**src/rtl/scd_sc_fe_pkg.sv**
```systemverilog
// ============================================================================
// Module   : scd_sc_fe_pkg
// Purpose  : Shared EBOX definitions for the SC/FE register pair: the SC
//            value type, the SC load-select encoding and the flag thresholds.
// Revision : 1.0  initial release
// ============================================================================
`default_nettype none

package scd_sc_fe_pkg;

    // SC/FE value, big-endian bit numbering, bit 0 is the sign
    typedef logic [0:9] sc_t;

    // SC load-select encoding
    typedef enum logic [1:0] {
        SC_HOLD = 2'b00,
        SC_SCAD = 2'b01,
        SC_AR   = 2'b10,
        SC_FE   = 2'b11
    } sc_sel_e;

    // Lower bounds of the two shift-inhibit ranges
    localparam sc_t SC_36 = 10'd36;
    localparam sc_t SC_64 = 10'd64;

    // Odd parity of an SC value
    function automatic logic sc_odd_par(input sc_t v);
        return ~^v;
    endfunction

endpackage

`default_nettype wire

```
**src/rtl/scd_sc_flags.sv**
```systemverilog
// ============================================================================
// Module   : scd_sc_flags
// Purpose  : Combinational decode of the SC register into the sign, zero and
//            the two shift-inhibit range flags used by the SH mux.
// Revision : 1.0  initial release
// ============================================================================
`default_nettype none

module scd_sc_flags
    import scd_sc_fe_pkg::*;
#(
    parameter int W = 10
) (
    input  logic [0:W-1] sc,
    output logic         sc_neg,
    output logic         sc_zero,
    output logic         sc_ge_36,
    output logic         sc_36_to_63
);

    // Sign and zero come straight from the register bits
    assign sc_neg  = sc[0];
    assign sc_zero = ~|sc;

    // Bits 1:3 carry weights 256/128/64, so any of them set means 64..511
    assign sc_ge_36 = ~sc[0] & (|sc[1:3]);

    // Bit 4 is weight 32; bits 5:7 (16/8/4) lift the value to at least 36
    assign sc_36_to_63 = ~sc[0] & ~(|sc[1:3]) & sc[4] & (sc[5] | sc[6] | sc[7]);

endmodule

`default_nettype wire

```
**src/rtl/scd_sc_fe.sv**
```systemverilog
// ============================================================================
// Module   : scd_sc_fe
// Purpose  : Shift-count (SC) and floating-exponent (FE) register pair.
//            Supplies SC and its range flags to the shift matrix and runs
//            microcode step loops by counting SC down to -1.
//            Optional feature macro: SCD_SC_PAR_EN adds an SC parity bit and
//            the sticky sc_par_err output.
// Revision : 1.0  initial release
// ============================================================================
`default_nettype none

module scd_sc_fe
    import scd_sc_fe_pkg::*;
#(
    parameter int W        = 10,
    parameter int MAX_STEP = 511
) (
    input  logic         clk,
    input  logic         reset,
    input  logic [1:0]   sc_sel,
    input  logic         fe_load,
    input  logic [0:W-1] scad,
    input  logic [0:W-1] ar_shift,
    input  logic         step_start,
    output logic         step_busy,
    output logic         step_done,
    output logic [0:W-1] sc,
    output logic [0:W-1] fe,
    output logic         sc_neg,
    output logic         sc_zero,
    output logic         sc_ge_36,
    output logic         sc_36_to_63
`ifdef SCD_SC_PAR_EN
    ,
    output logic         sc_par_err
`endif
);

    localparam logic [0:W-1] C_MAX_STEP = MAX_STEP[W-1:0];
    localparam logic [0:W-1] C_ONE      = {{(W-1){1'b0}}, 1'b1};

    logic [0:W-1] r_sc;
    logic [0:W-1] r_fe;
    logic         r_busy;
    logic         r_done;

    logic [0:W-1] w_load_val;
    logic [0:W-1] w_sc_dec;
    logic [0:W-1] w_sc_next;
    logic         w_sc_we;
    logic         w_busy_next;
    logic         w_done_next;
    logic         w_scad_clamp;

    assign w_sc_dec     = r_sc - C_ONE;
    assign w_scad_clamp = ~scad[0] && (scad > C_MAX_STEP);

    // Source selected by sc_sel for an explicit SC load
    always_comb begin
        w_load_val = r_sc;
        case (sc_sel_e'(sc_sel))
            SC_SCAD: w_load_val = scad;
            SC_AR:   w_load_val = ar_shift;
            SC_FE:   w_load_val = r_fe;
            default: w_load_val = r_sc;
        endcase
    end

    // SC update priority: loop start, abort-by-load, countdown, idle load
    always_comb begin
        w_sc_next   = r_sc;
        w_sc_we     = 1'b0;
        w_busy_next = r_busy;
        w_done_next = 1'b0;
        if (step_start) begin
            // A negative count is a zero-iteration loop: done next cycle
            w_sc_we     = 1'b1;
            w_sc_next   = w_scad_clamp ? C_MAX_STEP : scad;
            w_busy_next = ~scad[0];
            w_done_next = scad[0];
        end else if (r_busy && (sc_sel != 2'b00)) begin
            w_sc_we     = 1'b1;
            w_sc_next   = w_load_val;
            w_busy_next = 1'b0;
        end else if (r_busy) begin
            w_sc_we   = 1'b1;
            w_sc_next = w_sc_dec;
            if (w_sc_dec[0]) begin
                w_busy_next = 1'b0;
                w_done_next = 1'b1;
            end
        end else if (sc_sel != 2'b00) begin
            w_sc_we   = 1'b1;
            w_sc_next = w_load_val;
        end
    end

    // SC, FE and loop-control registers
    always_ff @(posedge clk or posedge reset) begin
        if (reset) begin
            r_sc   <= '0;
            r_fe   <= '0;
            r_busy <= 1'b0;
            r_done <= 1'b0;
        end else begin
            if (w_sc_we) begin
                r_sc <= w_sc_next;
            end
            if (fe_load) begin
                r_fe <= scad;
            end
            r_busy <= w_busy_next;
            r_done <= w_done_next;
        end
    end

`ifdef SCD_SC_PAR_EN
    logic r_sc_par;
    logic r_par_err;

    // Parity tracks every SC write; the check runs one cycle behind
    always_ff @(posedge clk or posedge reset) begin
        if (reset) begin
            r_sc_par  <= 1'b1;
            r_par_err <= 1'b0;
        end else begin
            if (w_sc_we) begin
                r_sc_par <= ~^w_sc_next;
            end
            r_par_err <= r_par_err | (r_sc_par != (~^r_sc));
        end
    end

    assign sc_par_err = r_par_err;
`endif

    assign sc        = r_sc;
    assign fe        = r_fe;
    assign step_busy = r_busy;
    assign step_done = r_done;

    scd_sc_flags #(
        .W (W)
    ) u_flags (
        .sc          (r_sc),
        .sc_neg      (sc_neg),
        .sc_zero     (sc_zero),
        .sc_ge_36    (sc_ge_36),
        .sc_36_to_63 (sc_36_to_63)
    );

endmodule

`default_nettype wire

```
**config.mk**
```make
export PLATFORM = ihp-sg13g2
export DESIGN_NAME = scd_sc_fe
export DESIGN_NICKNAME = d
export VERILOG_FILES = /design/src/rtl/scd_sc_fe_pkg.sv /design/src/rtl/scd_sc_flags.sv /design/src/rtl/scd_sc_fe.sv
export SDC_FILE = /design/constraint.sdc
export NUM_CORES = 1
export LEC_CHECK = 0
export ABC_AREA = 1
export BUFFER_PORTS_ARGS = -buffer_cell sg13g2_buf_2
export CELL_PAD_IN_SITES_DETAIL_PLACEMENT = 0
export CELL_PAD_IN_SITES_GLOBAL_PLACEMENT = 1
export CORE_MARGIN = 20
export CORE_UTILIZATION = 38
export CTS_BUF_LIST = sg13g2_buf_4 sg13g2_buf_8 sg13g2_buf_16
export CTS_CLUSTER_DIAMETER = 200
export DETAILED_ROUTE_END_ITERATION = 6
export PLACE_DENSITY = 0.86
export SYNTH_ARGS = -nofsm -noshare
export SYNTH_HDL_FRONTEND = slang
export SYNTH_SLANG_ARGS = --single-unit
```
**constraint.sdc**
```tcl
create_clock -name clk -period 1.3 [get_ports clk]
set_clock_uncertainty 0.1 [all_clocks]
set_input_delay 0.065 -clock clk [delete_from_list [all_inputs] [get_ports clk]]
set_output_delay 0.065 -clock clk [all_outputs]
set_load 0.05 [all_outputs]
```
==> results_tabular.tex, run 1 <==
\begin{tabular}{lr}
\hline
Metric & Value \\
\hline
\multicolumn{2}{l}{\textbf{Synth}} \\
\quad Cell types occupying the most area after synthesis & sg13g2\_dfrbpq\_1 (46\%), sg13g2\_nand2\_1 (13\%), sg13g2\_o21ai\_1 (7.0\%), sg13g2\_inv\_1 (4.2\%), sg13g2\_a21oi\_1 (3.9\%) \\
\quad Portion of synthesized cell area occupied by the leading cell type & 46.02\% \\
\quad Synthesized Nets & 195 \\
\quad Netlist Area Pre-Place & 2342 sq um \\
\quad Mapped Avg Cell Area & 13.86 sq um \\
\quad Synth cell types & 24 \\
\quad Number of instances in the synthesized netlist & 169 \\
\quad Ys flop type & sg13g2\_dfrbpq\_1 \\
\quad Post-synthesis cell type with the largest combined area & sg13g2\_dfrbpq\_1 \\
\quad Part of the Yosys area used for sequential elements & 46.02\% \\
\quad Number of storage elements in the synthesis netlist & 22 \\
\quad Warning count from the yosys run & 1 \\
\multicolumn{2}{l}{\textbf{Floorplan}} \\
\quad Ports placed on the boundary & 52 \\
\quad Placeable core area & 5915 sq um \\
\quad Die Span Y & 118.5 um \\
\quad Die Span X & 118.5 um \\
\quad Full die area & 14,040 sq um \\
\quad Starting density of the core & 39.60\% \\
\quad Number of tap instances & 0 \\
\quad Cell Rows & 20 \\
\multicolumn{2}{l}{\textbf{Detailed routing}} \\
\quad Amount of wire on Metal4 after detailed routing & 64 um \\
\quad Remaining routing DRC violations & 0 \\
\quad ANT nets after route & 0 \\
\quad Vias & 1,328 \\
\quad DRT Metal2 WL & 3278 um \\
\quad Wire length reported by the detailed router & 5753 um \\
\quad Iteration-0 DRC Markers & 59 \\
\quad Metal3 WL post-DR & 2410 um \\
\quad DR pass1 iterations & 4 \\
\quad Number of vias per cell after detailed routing & 5.420 \\
\quad Avg WL per Cell & 23.48 um \\
\multicolumn{2}{l}{\textbf{Critical path}} \\
\quad Slowest stage delay, CP & 0.22 ns \\
\quad Critical path peak fanout & 6 \\
\quad Category of the worst setup path capture point & primary output \\
\quad Worst Path Required & 1.13 ns \\
\quad Critical path, cell by cell & nor2\_2, nand2\_2, inv\_1, nand2\_2, nor2\_2, nand2\_1, inv\_1, buf\_2 \\
\quad Worst Path Arrival & 1.03 ns \\
\quad Critical setup path kind & flip-flop to primary output \\
\quad Critical path startpoint category & flip-flop \\
\quad Crit-path slowest cell & sg13g2\_dfrbpq\_2 \\
\multicolumn{2}{l}{\textbf{STA}} \\
\quad Max-slew headroom & 89.95\% \\
\quad Setup TNS & 0 ns \\
\quad Worst Hold Margin & 0.03294 ns \\
\quad Final Hold Viols & 0 \\
\quad Final setup fails & 0 \\
\quad Setup slack after layout & 0.1024 ns \\
\quad Time the final worst path needs with I/O delays and setup & 1.198 ns \\
\quad Portion of the clock cycle consumed by the worst path in the final layout & 92.13\% \\
\quad Final max-slew violation count & 0 \\
\quad Transition time at the pin with the least slew margin & 0.2519 ns \\
\quad Number of max-fanout violations in the final report & 0 \\
\quad RSZ-0062 raised after global routing & no \\
\quad Fmax & 0.8350 GHz \\
\multicolumn{2}{l}{\textbf{Clocking}} \\
\quad Latest clock arrival within the worst-skew pair & 0.20 ns \\
\quad Number of buffers inserted during clock tree synthesis & 5 \\
\quad Clock transition at path regs & 0.05 ns \\
\quad Clock H-tree levels & 2 \\
\quad Clock tree sinks & 22 \\
\quad CTS tree & done \\
\quad Post-CTS Repair Setup Buffers & 0 \\
\quad Root buffer cell & sg13g2\_buf\_4 \\
\quad Clk buf depth & 2 \\
\multicolumn{2}{l}{\textbf{Finish}} \\
\quad Area growth from synthesis to layout & 34.08\% \\
\quad Leading cell types in the layout, fill and taps excluded & sg13g2\_buf\_2 (51), sg13g2\_nand2\_1 (40), sg13g2\_dfrbpq\_1 (21) \\
\quad Non-filler instance count after layout & 245 \\
\quad Share of the core filled with cells in the final layout & 53.10\% \\
\quad Final Net Count & 271 \\
\quad Most common library cell in the layout ignoring fill and taps & sg13g2\_buf\_2 \\
\quad Ant. Diodes & 0 \\
\quad Layout cell share with drive strength beyond 1 & 28.57\% \\
\quad Number of fill cells & 356 \\
\multicolumn{2}{l}{\textbf{Flow run}} \\
\quad Maxcap violations & 0 \\
\multicolumn{2}{l}{\textbf{Place}} \\
\quad Port buffer count & 51 \\
\quad Placement Setup Slack & 0.2018 ns \\
\quad Placer's final routability congestion estimate & 0.5161 \\
\quad Half-perimeter wire length after placement & 4674 um \\
\quad Placed cells & 226 \\
\multicolumn{2}{l}{\textbf{Outcome}} \\
\quad Result of the run & finished clean \\
\multicolumn{2}{l}{\textbf{Hold path}} \\
\quad Min-delay worst type & primary input to flip-flop \\
\multicolumn{2}{l}{\textbf{GRT}} \\
\quad Number of global-route vias before repair & 1,431 \\
\quad Metal4 Usage GRT & 0\% \\
\quad Maximum number of pins on one net before global-route repair & 9 \\
\quad Global Route Metal2 Usage & 15.75\% \\
\quad Global-route usage over all layers & 5.942\% \\
\quad Global-route congestion overflow total & 0 \\
\quad Antenna violations before repair & 0 \\
\quad Global route hottest layer & Metal2 \\
\quad Metal3 track utilization from global routing & 8.907\% \\
\quad Wire length of the first global-routing pass & 9100 um \\
\multicolumn{2}{l}{\textbf{Pwr}} \\
\quad Power density relative to cell area & 544.8 nW/um\^{}2 \\
\quad Leakage power & 189.4 nW \\
\quad IR Drop Worst-Case VDD & 8389 uV \\
\hline
\end{tabular}
## cells by family after synthesis
| group | count (synthesis) | synth area share [%] |
|---|---|---|
| compound gates | 36 | 14.71 |
| xor+xnor | 3 | 1.859 |
| buf+inv | 25 | 6.507 |
| flops | 22 | 46.02 |
| mux | 4 | 3.099 |
| simple gates | 79 | 27.81 |
## through the flow
step / power, mW / instance area [sq um]
after floorplan: 1.269 / 2353
after global routing: 1.782 / 3141
after CTS: 1.717 / 3135
final: 1.711 / 3141
after global placement: 1.397 / 2856
after detailed placement: 1.398 / 2856
## synthesized netlist by cell type (3+ instances only)
master           count
sg13g2_nand2b_1      4
sg13g2_a22oi_1       7
sg13g2_nor2_2        5
sg13g2_o21ai_1      18
sg13g2_nor2_1       11
sg13g2_mux2_1        4
sg13g2_buf_1         3
sg13g2_a21oi_1      10
sg13g2_dfrbpq_1     22
sg13g2_nand3_1      10
sg13g2_inv_1        18
sg13g2_nand2_1      41
## cell type report
class	instances	area (sq um)	area share, %
Timing Repair Buffer	74	738.5	23.51
Clock buffer	5	72.58	2.311
Sequential cell	22	1080	34.37
Multi-Input combinational cell	122	1127	35.88
Inverter	20	112.5	3.582
Clock inverter	2	10.89	0.3466
## timing repair
action	4_1_cts	5_1_grt
endpoints found under the setup margin	0	1
resized for setup	0	2
hold buffers	12	0
hold endpoints to repair	19	0
## where the power goes
part           internal [mW]  total [mW]  switching [mW]
registers              0.974        1.02          0.0423
clock network          0.146       0.299           0.153
logic                  0.143       0.395           0.252
total                   1.26        1.71           0.447
## worst max-delay path, delay by kind of cell, from the launching register on
kind | cells | cell delay [ns]
and+or+nand+nor | 5 | 0.35
buffers and inverters | 3 | 0.25
DFF | 1 | 0.22
## flip-flops by register name, indices dropped and copies added (netlist names)
| register | cells |
|---|---|
| sc | 10 |
| step_busy | 1 |
| fe | 10 |
| step_done | 1 |
## final timing paths
path,startpoint,endpoint,slack [ns],depth (start not counted)
max,sc[7],sc_zero,0.10,8
min,step_start,sc[5],0.03,4
max reg2reg,sc[9],step_done,0.18,5
min reg2reg,fe[4],fe[4],0.21,2
max in group asynchronous,reset,fe[9],0.65,3
min in group asynchronous,reset,sc[3],0.13,2
## routing by layer
metal / up-vias / share of wire (%)
Metal5: - / 0
Metal4: 0 / 1.1
Metal3: 13 / 42
Metal2: 593 / 57
Metal1: 722 / -
(Power assumes the default switching activity.)
==> inputs of run 2 (changes only) <==
Settings changed: CELL_PAD_IN_SITES_DETAIL_PLACEMENT 0 to 1.
==> run 2 against run 1 <==
Compared with the run above:
- cell count stayed put
- worst hold slack lost 0.0025 ns
- setup slack worse by 0.032 ns
- flip-flop and latch count unchanged
- first-iteration DRC count grew 19%
- non-clock buffer count unchanged
- largest power group unchanged
==> results_tabular.tex, run 2 (synthesized netlist as in run 1, its figures left out) <==
\begin{tabular}{lr}
\hline
Metric & Value \\
\hline
\multicolumn{2}{l}{\textbf{Critical path}} \\
\quad Depth of the critical timing path with buffers and inverters included & 8 (unchanged) \\
\quad Register-to-Register Setup Slack & 0.15 ns (-0.03 ns) \\
\quad Endpoint of the lowest-slack register-to-register path & sc[1] \\
\quad Crit-path slowest cell & sg13g2\_dfrbpq\_2 \\
\quad Launching point of the worst reg2reg path & sc[9] \\
\quad Critical path startpoint category & flip-flop \\
\quad Worst Path Arrival & 1.06 ns (+0.03 ns) \\
\quad Top cell family by delay on the critical path & simple AND/OR/NAND/NOR gates \\
\quad CP endpoint & sc\_zero \\
\quad Critical setup path kind & flip-flop to primary output \\
\quad Worst setup startpoint & sc[7] \\
\quad Category of the worst setup path capture point & primary output \\
\quad Total buffers and inverters traversed by the critical path & 3 (unchanged) \\
\quad Worst Path Required & 1.13 ns (about the same) \\
\quad Worst r2r path cells & 7 (+2) \\
\quad Critical path, cell by cell & nor2\_2, nand2\_2, inv\_1, nand2\_2, nor2\_2, nand2\_1, inv\_1, buf\_4 \\
\quad Slowest stage delay, CP & 0.23 ns (about the same) \\
\quad Critical path peak fanout & 6 (unchanged) \\
\multicolumn{2}{l}{\textbf{Detailed routing}} \\
\quad Remaining routing DRC violations & 0 (unchanged) \\
\quad Wire length reported by the detailed router & 6443 um (+12\%) \\
\quad Avg WL per Cell & 26.30 um (+12\%) \\
\quad Vias & 1,378 (+3.8\%) \\
\quad Metal3 WL post-DR & 2509 um (+4.1\%) \\
\quad Number of vias per cell after detailed routing & 5.624 (+3.8\%) \\
\quad DR pass1 iterations & 4 (unchanged) \\
\quad DRT Metal2 WL & 3823 um (+17\%) \\
\quad Iteration-0 DRC Markers & 70 (+19\%) \\
\quad Amount of wire on Metal4 after detailed routing & 111 um (+73\%) \\
\quad ANT nets after route & 0 (unchanged) \\
\multicolumn{2}{l}{\textbf{Clocking}} \\
\quad CTS tree & done \\
\quad Root buffer cell & sg13g2\_buf\_4 \\
\quad Latest clock arrival within the worst-skew pair & 0.19 ns (about the same) \\
\quad Post-CTS Repair Setup Buffers & 0 (unchanged) \\
\quad Clock tree sinks & 22 (unchanged) \\
\quad Clock H-tree levels & 2 (unchanged) \\
\quad Clock transition at path regs & 0.05 ns (about the same) \\
\quad Clk buf depth & 2 (unchanged) \\
\quad Number of buffers inserted during clock tree synthesis & 5 (unchanged) \\
\multicolumn{2}{l}{\textbf{GRT}} \\
\quad Number of global-route vias before repair & 1,461 (+2.1\%) \\
\quad Global-route usage over all layers & 6.398\% (+0.46 points) \\
\quad Maximum number of pins on one net before global-route repair & 9 (unchanged) \\
\quad Wire length of the first global-routing pass & 9770 um (+7.4\%) \\
\quad Global-route congestion overflow total & 0 (unchanged) \\
\quad Antenna violations before repair & 0 (unchanged) \\
\multicolumn{2}{l}{\textbf{Place}} \\
\quad Half-perimeter wire length after placement & 5110 um (+9.3\%) \\
\quad Placer's final routability congestion estimate & 0.5161 (unchanged) \\
\quad Post-Place Cell Area & 2856 sq um (unchanged) \\
\quad Port buffer count & 51 (unchanged) \\
\multicolumn{2}{l}{\textbf{Flow run}} \\
\quad Maxcap violations & 0 (unchanged) \\
\multicolumn{2}{l}{\textbf{Floorplan}} \\
\quad Cell Rows & 20 (unchanged) \\
\quad Full die area & 14,040 sq um (unchanged) \\
\quad Ports placed on the boundary & 52 (unchanged) \\
\quad Die Span X & 118.5 um (unchanged) \\
\quad Number of tap instances & 0 (unchanged) \\
\quad Die Span Y & 118.5 um (unchanged) \\
\quad Starting density of the core & 39.60\% (unchanged) \\
\quad Placeable core area & 5915 sq um (unchanged) \\
\multicolumn{2}{l}{\textbf{Pwr}} \\
\quad Leakage power & 165.1 nW (-13\%) \\
\quad Power density relative to cell area & 547.2 nW/um\^{}2 (+0.44\%) \\
\quad Total Power & 1.722 mW (+0.61\%) \\
\quad IR Drop Worst-Case VDD & 5777 uV (-31\%) \\
\multicolumn{2}{l}{\textbf{Finish}} \\
\quad Ant. Diodes & 0 (unchanged) \\
\quad Leading cell types in the layout, fill and taps excluded & sg13g2\_buf\_2 (50), sg13g2\_nand2\_1 (40), sg13g2\_dfrbpq\_1 (21) \\
\quad Area growth from synthesis to layout & 34.31\% \\
\quad Layout cell share with drive strength beyond 1 & 28.57\% (unchanged) \\
\quad Most common library cell in the layout ignoring fill and taps & sg13g2\_buf\_2 \\
\quad Final Net Count & 271 (unchanged) \\
\quad Final design instance area without fill & 3146 sq um (+0.17\%) \\
\multicolumn{2}{l}{\textbf{STA}} \\
\quad Time the final worst path needs with I/O delays and setup & 1.229 ns (+0.03163 ns) \\
\quad Final max-slew violation count & 0 (unchanged) \\
\quad RSZ-0062 raised after global routing & no \\
\quad Final Hold Viols & 0 (unchanged) \\
\quad Transition time at the pin with the least slew margin & 0.2340 ns (-0.01790 ns) \\
\quad Fmax & 0.8135 GHz (-2.6\%) \\
\quad Portion of the clock cycle consumed by the worst path in the final layout & 94.56\% (+2.4 points) \\
\quad Worst Hold Margin & 0.03045 ns (-0.002491 ns) \\
\quad Setup TNS & 0 ns (unchanged) \\
\quad Max-slew headroom & 90.67\% (+0.71 points) \\
\quad Number of max-fanout violations in the final report & 0 (unchanged) \\
\quad Final setup fails & 0 (unchanged) \\
\multicolumn{2}{l}{\textbf{Outcome}} \\
\quad Result of the run & finished clean \\
\multicolumn{2}{l}{\textbf{Hold path}} \\
\quad Min-delay worst type & primary input to flip-flop \\
\quad Origin of the worst min-delay path & step\_start \\
\hline
\end{tabular}
-- run 2: cell count changes in the layout (fill, tap and decap cells not counted) --
| cell | delta |
|---|---|
| sg13g2_buf_2 | -1 |
| sg13g2_buf_4 | +1 |
-- run 2: metal layers --
layer	track usage (%)	vias to the layer above	part of all wire [%]
Metal1	-	724	-
Metal2	17.91	636	59
Metal3	8.881	18	39
Metal4	0	0	1.7
Metal5	0	-	0
-- run 2: cell type report --
type / instances / area [sq um]
Clock buffer: 5 / 72.58
Clock inverter: 2 / 10.89
Fill cell: 428 / 2769
Inverter: 20 / 112.5
Multi-Input combinational cell: 122 / 1127
Sequential cell: 22 / 1080
Timing Repair Buffer: 74 / 743.9
-- run 2: how the worst min path moves through the flow --
| stage | slack [ns] | to | cells after the start |
|---|---|---|---|
| floorplan | 0.06 | step_done | 2 |
| global placement | 0.14 | fe[7] | 3 |
| detailed placement | 0.14 | fe[8] | 3 |
| CTS | 0.03 | sc[5] | 4 |
| global route | 0.04 | sc[5] | 4 |
| finish | 0.03 | sc[5] | 4 |
-- run 2: metrics by stage --
step	utilization, %	worst slack [ns]	instances
2_1_floorplan	-	0.1740	169
3_3_place_gp	48.28	0.2041	226
3_5_place_dp	48.28	0.1961	226
4_1_cts	53.04	0.02717	245
5_1_grt	53.19	0.002314	245
6_report	53.19	0.07074	245
-- run 2: what timing repair did --
item / CTS / global route
gates resized for setup: 1 / 2
hold endpoints to repair: 20 / 0
hold buffers: 12 / 0
endpoints found under the setup margin: 1 / 1
-- run 2: power by group --
| group | switching [mW] | internal (mW) | total (mW) |
|---|---|---|---|
| registers | 0.0442 | 0.974 | 1.02 |
| logic | 0.258 | 0.143 | 0.401 |
| clock network | 0.155 | 0.146 | 0.302 |
| total | 0.458 | 1.26 | 1.72 |
-- run 2: worst register-to-register path: stages (launching register included) --
cell,delay [ns]
sg13g2_dfrbpq_1,0.21
sg13g2_nor2_2,0.13
sg13g2_nor2b_2,0.17
sg13g2_nand3_1,0.13
sg13g2_nand2_1,0.06
sg13g2_nand3_1,0.11
sg13g2_nand2_1,0.07
sg13g2_nand2_1,0.05
==> inputs of run 3 (changes only) <==
Settings changed: PLACE_DENSITY 0.86 to 0.8.
==> run 3 against run 2 <==
Compared with the run above:
- clock power is essentially flat
- maximum frequency is 3.2% higher
- design area increased by 0.52%
- worst hold slack worse by 0.0011 ns
- register-to-register slack barely moved
- critical endpoint unchanged
- largest cell class unchanged
==> results_tabular.tex, run 3 (synthesized netlist as in run 1, its figures left out) <==
\begin{tabular}{lr}
\hline
Metric & Value \\
\hline
\multicolumn{2}{l}{\textbf{STA}} \\
\quad Max-slew headroom & 89.71\% (-0.96 points) \\
\quad Final Hold Viols & 0 (unchanged) \\
\quad Fmax & 0.8392 GHz (+3.2\%) \\
\quad Time the final worst path needs with I/O delays and setup & 1.192 ns (-0.03762 ns) \\
\quad Transition time at the pin with the least slew margin & 0.2580 ns (+0.02401 ns) \\
\quad RSZ-0062 raised after global routing & no \\
\quad Final setup fails & 0 (unchanged) \\
\quad Portion of the clock cycle consumed by the worst path in the final layout & 91.66\% (-2.9 points) \\
\quad Final max-slew violation count & 0 (unchanged) \\
\quad Setup TNS & 0 ns (unchanged) \\
\quad Number of max-fanout violations in the final report & 0 (unchanged) \\
\multicolumn{2}{l}{\textbf{Detailed routing}} \\
\quad Avg WL per Cell & 27.60 um (+5.0\%) \\
\quad ANT nets after route & 0 (unchanged) \\
\quad Number of vias per cell after detailed routing & 5.866 (+4.3\%) \\
\quad Vias & 1,443 (+4.7\%) \\
\quad DR pass1 iterations & 4 (unchanged) \\
\quad Iteration-0 DRC Markers & 71 (+1.4\%) \\
\quad Wire length reported by the detailed router & 6790 um (+5.4\%) \\
\quad Remaining routing DRC violations & 0 (unchanged) \\
\multicolumn{2}{l}{\textbf{Clocking}} \\
\quad Post-CTS Repair Setup Buffers & 0 (unchanged) \\
\quad Clock tree sinks & 22 (unchanged) \\
\quad Root buffer cell & sg13g2\_buf\_4 \\
\quad CTS tree & done \\
\quad Latest clock arrival within the worst-skew pair & 0.19 ns (about the same) \\
\quad Clock H-tree levels & 2 (unchanged) \\
\quad Clk buf depth & 2 (unchanged) \\
\quad Clock transition at path regs & 0.05 ns (about the same) \\
\quad Number of buffers inserted during clock tree synthesis & 5 (unchanged) \\
\multicolumn{2}{l}{\textbf{Place}} \\
\quad Port buffer count & 51 (unchanged) \\
\quad Post-Place Cell Area & 2856 sq um (unchanged) \\
\quad Placed cells & 226 (unchanged) \\
\quad Placer's final routability congestion estimate & 0.5026 (-2.6\%) \\
\quad Half-perimeter wire length after placement & 5403 um (+5.7\%) \\
\multicolumn{2}{l}{\textbf{Finish}} \\
\quad Area growth from synthesis to layout & 35.01\% \\
\quad Leading cell types in the layout, fill and taps excluded & sg13g2\_buf\_2 (50), sg13g2\_nand2\_1 (40), sg13g2\_dfrbpq\_1 (21) \\
\quad Final Net Count & 272 (+0.37\%) \\
\quad Ant. Diodes & 0 (unchanged) \\
\quad Most common library cell in the layout ignoring fill and taps & sg13g2\_buf\_2 \\
\quad Non-filler instance count after layout & 246 (+0.41\%) \\
\quad Layout cell share with drive strength beyond 1 & 28.46\% (-0.12 points) \\
\quad Final design instance area without fill & 3163 sq um (+0.52\%) \\
\quad Number of fill cells & 441 (+3.0\%) \\
\multicolumn{2}{l}{\textbf{Floorplan}} \\
\quad Cell Rows & 20 (unchanged) \\
\quad Die Span X & 118.5 um (unchanged) \\
\quad Number of tap instances & 0 (unchanged) \\
\quad Ports placed on the boundary & 52 (unchanged) \\
\quad Full die area & 14,040 sq um (unchanged) \\
\quad Placeable core area & 5915 sq um (unchanged) \\
\quad Starting density of the core & 39.60\% (unchanged) \\
\quad Die Span Y & 118.5 um (unchanged) \\
\multicolumn{2}{l}{\textbf{Critical path}} \\
\quad Critical path peak fanout & 6 (unchanged) \\
\quad Worst r2r path cells & 5 (-2) \\
\quad CP endpoint & sc\_zero \\
\quad Worst Path Required & 1.13 ns (about the same) \\
\quad Launching point of the worst reg2reg path & sc[9] \\
\quad Critical path startpoint category & flip-flop \\
\quad Worst Path Arrival & 1.03 ns (-0.03 ns) \\
\quad Endpoint of the lowest-slack register-to-register path & step\_done \\
\quad Category of the worst setup path capture point & primary output \\
\quad Register-to-Register Setup Slack & 0.16 ns (about the same) \\
\quad Critical setup path kind & flip-flop to primary output \\
\quad Worst setup startpoint & sc[7] \\
\multicolumn{2}{l}{\textbf{Outcome}} \\
\quad Result of the run & finished clean \\
\multicolumn{2}{l}{\textbf{Flow run}} \\
\quad Maxcap violations & 0 (unchanged) \\
\multicolumn{2}{l}{\textbf{GRT}} \\
\quad Number of global-route vias before repair & 1,464 (+0.21\%) \\
\quad Antenna violations before repair & 0 (unchanged) \\
\quad Global-route usage over all layers & 6.795\% (+0.40 points) \\
\quad Maximum number of pins on one net before global-route repair & 9 (unchanged) \\
\quad Global-route congestion overflow total & 0 (unchanged) \\
\quad Wire length of the first global-routing pass & 10,270 um (+5.1\%) \\
\multicolumn{2}{l}{\textbf{Pwr}} \\
\quad Power density relative to cell area & 547.6 nW/um\^{}2 (about the same) \\
\quad Leakage power & 163.9 nW (-0.72\%) \\
\quad IR Drop Worst-Case VDD & 3165 uV (-45\%) \\
\multicolumn{2}{l}{\textbf{Hold path}} \\
\quad Min-delay worst type & primary input to flip-flop \\
\hline
\end{tabular}
-- run 3: cell types whose count changed in the layout (fill, tap and decap cells not counted), sizes merged --
| cell | change |
|---|---|
| dlygate4sd3 | +1 |
-- run 3: where the power goes --
part	internal (mW)	switching [mW]
clock	0.147	0.158
combinational	0.145	0.264
sequential	0.974	0.0450
total	1.27	0.466
-- run 3: worst min-delay path by stage --
stage / to / slack [ns] / from / cells after the start
floorplan: step_done / 0.06 / scad[0] / 2
global placement: fe[6] / 0.13 / fe_load / 2
detailed placement: fe[6] / 0.14 / fe_load / 2
CTS: step_busy / 0.01 / step_start / 3
global route: sc[4] / 0.04 / step_start / 4
finish: step_busy / 0.03 / step_start / 3
-- run 3: stage by stage --
step	hold slack [ns]	util (%)	worst slack (ns)	power (mW)
finish	0.02934	53.47	0.1084	1.732
global route	0.03648	53.47	0.02151	1.809
CTS	0.01402	53.28	0.02743	1.741
detailed placement	0.1367	48.28	0.1906	1.409
global placement	0.1305	48.28	0.2655	1.395
floorplan	0.06057	-	0.1740	1.269
-- run 3: layout make-up --
| cell class | count | area, sq um | share of cell area [%] |
|---|---|---|---|
| sequential | 22 | 1080 | 34.14 |
| inverter | 20 | 112.5 | 3.557 |
| timing repair buffer | 75 | 760.2 | 24.04 |
| clock buffer | 5 | 72.58 | 2.295 |
| clock inverter | 2 | 10.89 | 0.3442 |
| multi-input combinational | 122 | 1127 | 35.63 |
-- run 3: critical path: stages (launching register included) --
cell and delay (ns):
sg13g2_dfrbpq_2 0.22, sg13g2_nor2_2 0.07, sg13g2_nand2_2 0.06, sg13g2_inv_1 0.08, sg13g2_nand2_2 0.08, sg13g2_nor2_2 0.07, sg13g2_nand2_1 0.08, sg13g2_inv_1 0.05
sg13g2_buf_4 0.12
-- run 3: metal layers --
layer	GRT usage [%]	part of all wire, %	wire (um)	vias up
Metal2	18.94	58	3919	663
Metal1	-	-	-	727
Metal5	0	0.24	16	-
Metal4	0	3.5	240	4
Metal3	9.496	38	2614	49
-- run 3: what timing repair did --
action	in CTS	in global routing
hold endpoints to repair	17	0
resized for setup	0	3
hold buffers	13	0
setup endpoints to repair	0	1
